**config.mk**
```make
export PLATFORM = ihp-sg13g2
export DESIGN_NAME = regfile_2r1w_param
export DESIGN_NICKNAME = d
export VERILOG_FILES = /design/src/rtl/regfile_2r1w_param.sv
export SDC_FILE = /design/constraint.sdc
export NUM_CORES = 2
export LEC_CHECK = 0
export BUFFER_PORTS_ARGS = -buffer_cell sg13g2_buf_2
export CAP_MARGIN = 20
export CORE_ASPECT_RATIO = 1.25
export CORE_UTILIZATION = 35
export CTS_CLUSTER_SIZE = 7
export DETAILED_ROUTE_END_ITERATION = 8
export SLEW_MARGIN = 20
export SYNTH_ARGS = -nofsm -noshare
export SYNTH_HDL_FRONTEND = slang
export SYNTH_SLANG_ARGS = --single-unit
```
**constraint.sdc**
```tcl
create_clock -name clk -period 1.2 [get_ports clk]
set_input_delay 0 -clock clk [delete_from_list [all_inputs] [get_ports clk]]
set_output_delay 0 -clock clk [all_outputs]
set_load 0.02 [all_outputs]
```
**src/rtl/regfile_2r1w_param.sv**
```systemverilog
// ---------------------------------------------------------------------------
// regfile_2r1w_param
//
// Parametrised operand store: DEPTH x DATA_W registers, one byte-enabled
// write port and two independent combinational read ports. An optional
// bypass lets a read of the entry being written this cycle return the
// merged (post-write) value. An optional hardwired-zero register 0 reads
// as zero and ignores writes. A built-in clear engine zeroes the array one
// entry per clock.
//
// Ports:
//   clk, rst_n          rising-edge clock, asynchronous active-low reset
//   wr_en/addr/data/be  write request; wr_be[k] covers wr_data[8k+7:8k]
//   rd0_addr/rd0_data   read port 0 (combinational, zero latency)
//   rd1_addr/rd1_data   read port 1 (combinational, zero latency)
//   clr_req             start a bulk clear (pulse or level)
//   clr_busy            high while the clear engine walks the array
//   clr_done            one-cycle pulse after the last entry is zeroed
//   dbg_state           clear FSM state: 0 = IDLE, 1 = CLEAR, 2 = DONE
//
// Clear handshake: clr_req is sampled on every rising edge while the engine
// is in IDLE or DONE; a sampled 1 starts a clear on that edge. clr_busy is
// then high for exactly DEPTH cycles, followed by one cycle of clr_done.
// clr_req is ignored while clr_busy is high, and writes presented while
// clr_busy is high are dropped (no queueing, no bypass).
// ---------------------------------------------------------------------------
module regfile_2r1w_param #(
    parameter int DATA_W   = 32,
    parameter int DEPTH    = 16,
    parameter bit ZERO_REG = 1'b0,
    parameter bit BYPASS   = 1'b1,
    localparam int ADDR_W  = $clog2(DEPTH),
    localparam int NB      = DATA_W / 8
) (
    input  logic              clk,
    input  logic              rst_n,
    input  logic              wr_en,
    input  logic [ADDR_W-1:0] wr_addr,
    input  logic [DATA_W-1:0] wr_data,
    input  logic [NB-1:0]     wr_be,
    input  logic [ADDR_W-1:0] rd0_addr,
    output logic [DATA_W-1:0] rd0_data,
    input  logic [ADDR_W-1:0] rd1_addr,
    output logic [DATA_W-1:0] rd1_data,
    input  logic              clr_req,
    output logic              clr_busy,
    output logic              clr_done,
    output logic [1:0]        dbg_state
);

    typedef enum logic [1:0] {
        ST_IDLE  = 2'd0,
        ST_CLEAR = 2'd1,
        ST_DONE  = 2'd2
    } clr_state_t;

    clr_state_t        state_q, state_d;
    logic [ADDR_W-1:0] cnt_q, cnt_d;

    logic [DATA_W-1:0] mem [DEPTH];

    logic              wr_ok;
    logic [DATA_W-1:0] be_mask;
    logic [DATA_W-1:0] wr_merged;

    // Addresses can exceed DEPTH-1 when DEPTH is not a power of two.
    function automatic logic addr_ok(input logic [ADDR_W-1:0] a);
        return int'(a) < DEPTH;
    endfunction

    // Write qualification and byte merge. rst_n gates acceptance so the
    // bypass path cannot leak write data onto the read ports during reset.
    always_comb begin
        wr_ok = rst_n && wr_en && (state_q != ST_CLEAR) && addr_ok(wr_addr)
                && !(ZERO_REG && (wr_addr == '0));
        be_mask = '0;
        for (int b = 0; b < NB; b++) begin
            be_mask[8*b +: 8] = {8{wr_be[b]}};
        end
        wr_merged = (mem[wr_addr] & ~be_mask) | (wr_data & be_mask);
    end

    // Storage. The clear engine owns the array while in CLEAR, which is
    // also why wr_ok excludes that state.
    always_ff @(posedge clk or negedge rst_n) begin
        if (!rst_n) begin
            for (int i = 0; i < DEPTH; i++) begin
                mem[i] <= '0;
            end
        end else if (state_q == ST_CLEAR) begin
            mem[cnt_q] <= '0;
        end else if (wr_ok) begin
            mem[wr_addr] <= wr_merged;
        end
    end

    // Read port 0
    always_comb begin
        rd0_data = '0;
        if (addr_ok(rd0_addr) && !(ZERO_REG && (rd0_addr == '0))) begin
            if (BYPASS && wr_ok && (rd0_addr == wr_addr)) begin
                rd0_data = wr_merged;
            end else begin
                rd0_data = mem[rd0_addr];
            end
        end
    end

    // Read port 1
    always_comb begin
        rd1_data = '0;
        if (addr_ok(rd1_addr) && !(ZERO_REG && (rd1_addr == '0))) begin
            if (BYPASS && wr_ok && (rd1_addr == wr_addr)) begin
                rd1_data = wr_merged;
            end else begin
                rd1_data = mem[rd1_addr];
            end
        end
    end

    // Clear FSM: state register
    always_ff @(posedge clk or negedge rst_n) begin
        if (!rst_n) begin
            state_q <= ST_IDLE;
            cnt_q   <= '0;
        end else begin
            state_q <= state_d;
            cnt_q   <= cnt_d;
        end
    end

    // Clear FSM: next state. DONE behaves like IDLE for clr_req so a held
    // request chains straight into another clear.
    always_comb begin
        state_d = state_q;
        cnt_d   = cnt_q;
        case (state_q)
            ST_IDLE: begin
                if (clr_req) begin
                    state_d = ST_CLEAR;
                    cnt_d   = '0;
                end
            end
            ST_CLEAR: begin
                cnt_d = cnt_q + 1'b1;
                if (cnt_q == ADDR_W'(DEPTH - 1)) begin
                    state_d = ST_DONE;
                end
            end
            ST_DONE: begin
                if (clr_req) begin
                    state_d = ST_CLEAR;
                    cnt_d   = '0;
                end else begin
                    state_d = ST_IDLE;
                end
            end
            default: begin
                state_d = ST_IDLE;
                cnt_d   = '0;
            end
        endcase
    end

    assign clr_busy  = (state_q == ST_CLEAR);
    assign clr_done  = (state_q == ST_DONE);
    assign dbg_state = state_q;

endmodule

```
# Word-level counts from Yosys, hierarchy flattened
# Cells that the tools add are included.
# totals
reg_bits	518
output_inout_bits	68
# classes
addsub	1
order_cmp	6
eq_ne	9
mux	24
bitwise	10
reduce_logical	10
# op_table
cell	n
512-bit 2-to-1 mux	2
512-bit bitwise AND	1
512-bit bitwise mux	1
512-bit NOT	1
32-bit binary-select mux with 4-bit select	3
32-bit 2-to-1 mux	10
32-bit demux with 4-bit select	2
32-bit bitwise AND	2
32-bit NOT	1
32-bit bitwise OR	1
5-bit greater-or-equal comparator (second input constant)	4
4-bit NOT with 5-bit output	4
5-bit by 1-bit < comparator with 1-bit output (second input constant)	2
4-bit == test	2
4-bit one-hot mux with 2 select lines	1
1-bit logical AND	6
2-bit by 1-bit != test with 1-bit output (second input constant)	3
2-bit one-hot mux with 3 select lines	1
4-bit by 1-bit adder with 4-bit output (second input constant)	1
4-bit == test (second input constant)	1
2-bit 2-to-1 mux	2
4-bit 2-to-1 mux	1
2-bit by 1-bit == test with 1-bit output (second input constant)	1
2-bit == test (second input constant)	1
6 further kinds	6

# Longest topological paths before layout
# logic_depth
word_depth	9
ltp_mapped	11
ltp_nobuf	6

# Worst setup path after synthesis
# Ideal clock, no wire load.
# synth_path
path_type	reg2reg
start	register state_q[0] (netlist: dbg_state[0])
end	register mem[134] (netlist bit)
setup_time_ns	0.128
arrival_ns	1.084
required_time_ns	1.072
path_slack_ns	-0.012
path_stages_with_launch	12
path_buffers	6
period_less_slack_ns	1.212
path_cell_list	dfrbpq_1 buf_2 nand2b_2 buf_8 buf_8 and3_1 buf_4 a22oi_1 buf_4 buf_4 nand2_1 o21ai_1
# synth_via
elab_chain_len	3
word_cells_on_any_way	5
# synth_lines
item	line	text
from (decl)	57	clr_state_t state_q, state_d;
from (signal assigned)	127	state_q <= state_d;
2-bit by 1-bit != test with 1-bit output	74	wr_ok = rst_n && wr_en && (state_q != ST_CLEAR) && addr_ok(wr_addr)
1-bit logical AND	74	
2-bit nonzero test (no source line)	n/a	
to (signal, indexed assignment)	93	mem[wr_addr] <= wr_merged;
to (decl)	60	logic [DATA_W-1:0] mem [DEPTH];
# Parallel ways exist; a longest one is shown, timed or not.
# A chain may end at the register's enable or synchronous reset.

# Worst setup path after layout
# layout_path
start	register state_q[1] (netlist: dbg_state[1])
end	output rd1_data[6]
# layout_via
elab_chain_len	4
# layout_lines
item	line	text
2-bit by 1-bit != test with 1-bit output	74	
1-bit logical AND	74	
1-bit logical AND	113	if (BYPASS && wr_ok && (rd1_addr == wr_addr)) begin
32-bit 2-to-1 mux	113	
to (decl)	44	output logic [DATA_W-1:0] rd1_data,
# No other way between the ends.

==> run metrics <==
outcome finished, violations left; failing checks fanout limit, setup timing; P&R area growth vs syn 25.9%; FMAX 609 MHz; most frequent cells in the layout o21ai_1, buf_1, dfrbpq_1, nand2_1, mux4_1; fin cells 4,121; grt total ovfl 0; CP max stage cell o21ai_1; # setup viols final 576; die height 508 um; FP Rows 124; Clock Tree Buf Depth 3; DRT Wirelength 196,000 um; Pwr Total 0.0572 W; CP Capture Type primary output; vias in the first global route 30,800; Mapped Avg Cell Area 20.1 um^2; CP Class reg2out; Pleak 6870 nW; Hold Violations, Final 0; dominant cells by area after synthesis dfrbpq_1, mux4_1, o21ai_1; first-pass GRT wire length 273,000 um; TritonRoute pass-1 iters 5; Buf/Inv on CP 5; Worst-Skew Late Latency 340 ps; worst setup slack after layout -441 ps; Net Sw Frac 22.7%; PD cells 726 mW/mm^2; Synth warnings 1; full die area 0.210 mm^2; Fin Setup TNS -97,680 ps; sequential power share 47.2%; well tap count 0; Cell Area, Synth 0.0625 mm^2; DP HPWL 152,000 um; largest net degree at the start of global routing 17; PortBufs 119; synthesized net count 3,160; H-tree levels 4; Crit Path Max Fanout 8; max-fanout violation count 1; RSZ-0062 raised after global routing yes; NetSw 0.0130 W; CP max stage delay 210 ps; worst vdd ir 33.0 mV; synthesized flop and latch total 518; Cell Chain, Critical Path nand2b_2, inv_4, buf_8, nor3_2, nand4_1, buf_2, buf_8, o21ai_1, buf_2; Metal3 WL 80,000 um; starting density of the core 35.3%; sequential area share after synthesis 40.6%; CTS sink count 518; DR vias/cell 7.87; Setup Skew 9.67 ps; DR WL/cell 47.5 um; area share of the largest cell type after synthesis 40.6%; CP required 1200 ps; Clk pwr share 30.9%; initial antenna violation count 0; global placement routability congestion 0.522; Yosys top cell by area dfrbpq_1; CP delay by family, top buffers and inverters; vias 32,400; Clock transition at path regs 20 ps; CTS buffer count 91; maxcap violations 0; Slew Viols, Final 0; Final #Nets 4,166; Int Pwr 0.0442 W; critical path arrival 1640 ps; Logic pwr share 21.9%; Tmin final 1640 ps; Place WS -403 ps; CTS tree done; ANT nets after route 0; Max-slew headroom 89.2%; Metal2 Routed Length 93,200 um; HP Class in2reg; share of post-route cells with drive strength above 1 23.1%; most common cell after layout, fill and taps aside o21ai_1; reg2reg setup slack -280 ps; placeable core area 0.177 mm^2; placed cells 3,960; post-route clock period utilization 137%; global-route usage over all layers 11.7%; Slew @ Worst Pin 271 ps; die width 413 um; ys flop type dfrbpq_1; CP Launch Type register; Detailed Route Iter0 Violations 3,274; Yosys cell types 36; ANT cells 0; Syn Inst Count 3,108; Metal4 WL post-DR 22,100 um; CTS Root Cell buf_16; final core occ 44.5%; Residual DRC 0; # IOs 120
[metrics by stage]
| step | cell area, um^2 | hold WS (ps) |
|---|---|---|
| 2_1_floorplan | 62500 | 97.0 |
| 3_3_place_gp | 71700 | 204 |
| 3_5_place_dp | 71700 | 205 |
| 4_1_cts | 77600 | 4.22 |
| 5_1_grt | 78800 | 5.98 |
| 6_report | 78800 | 73.1 |
[cells in the mapped netlist, types with 6 or more instances]
cell type / n
o21ai_1: 621
dfrbpq_1: 518
nand2_1: 448
mux4_1: 336
nand3_1: 310
a22oi_1: 141
buf_4: 135
buf_2: 106
mux2_1: 94
buf_8: 71
buf_16: 47
buf_1: 45
nand4_1: 39
nor2_1: 39
nand2b_1: 36
inv_1: 21
nor2b_1: 19
and2_1: 14
nand3b_1: 13
nor4_2: 10
nor3_1: 6
xnor2_1: 6
[flip-flops by register name (all words and copies together) (netlist names)]
signal     flops
mem          512
cnt_q          4
dbg_state      2
[cell type report]
class / instances / area, um^2
fillers: 9931 / 98300
multi-input cells: 2160 / 30100
flip-flops and latches: 518 / 25400
repair buffers: 1317 / 18700
clock buffers: 100 / 4420
inverters: 26 / 154
[per-layer routing]
layer | share of wire (%) | vias up | track usage, %
Metal1 | - | 14500 | -
Metal2 | 48 | 15900 | 29.0
Metal3 | 41 | 2074 | 17.0
Metal4 | 11 | 44 | 2.09
Metal5 | 0.17 | - | 0.00971
[kinds of logic after synthesis]
logic type,Yosys count,share of synthesized area (%)
XOR/XNOR,8,0.186
multiplexers,430,23.2
flip-flops,518,40.6
AO/OA/AOI/OAI,774,11.7
buffers and inverters,430,11.5
AND/OR/NAND/NOR,948,12.8
[power by group through the flow]
stage                     logic [W]  registers (W)  clock network [W]
after detailed placement     0.0114         0.0271                  0
after global routing         0.0132         0.0271             0.0182
after floorplan             0.00660         0.0269                  0
final                        0.0126         0.0270             0.0177
after CTS                    0.0119         0.0269             0.0175
after global placement       0.0112         0.0271                  0
[worst min-delay path, delay by kind of cell]
family / cells / cell delay (ps)
AOI/OAI and AO/OA: 2 / 170
buffers and inverters: 2 / 170
[worst paths after layout]
path | from | to | cells after the start
max in group asynchronous | rst_n | mem[462]$_DFFE_PN0P_ | 6
max reg2reg | dbg_state[1]$_DFFE_PN0P_ | mem[393]$_DFFE_PN0P_ | 12
max | dbg_state[1]$_DFFE_PN0P_ | rd1_data[6] | 9
min | wr_data[28] | mem[60]$_DFFE_PN0P_ | 4
min reg2reg | mem[28]$_DFFE_PN0P_ | mem[28]$_DFFE_PN0P_ | 2
min in group asynchronous | rst_n | mem[444]$_DFFE_PN0P_ | 2
[timing repair]
action                                  4_1_cts  5_1_grt
hold buffers                                  4        0
gates resized for setup                     139      111
endpoints found under the setup margin      553      576
setup buffers                                33       39
pin swaps                                    54       35
endpoints found under the hold margin         8        0
Power figures use the tool's default switching activity.
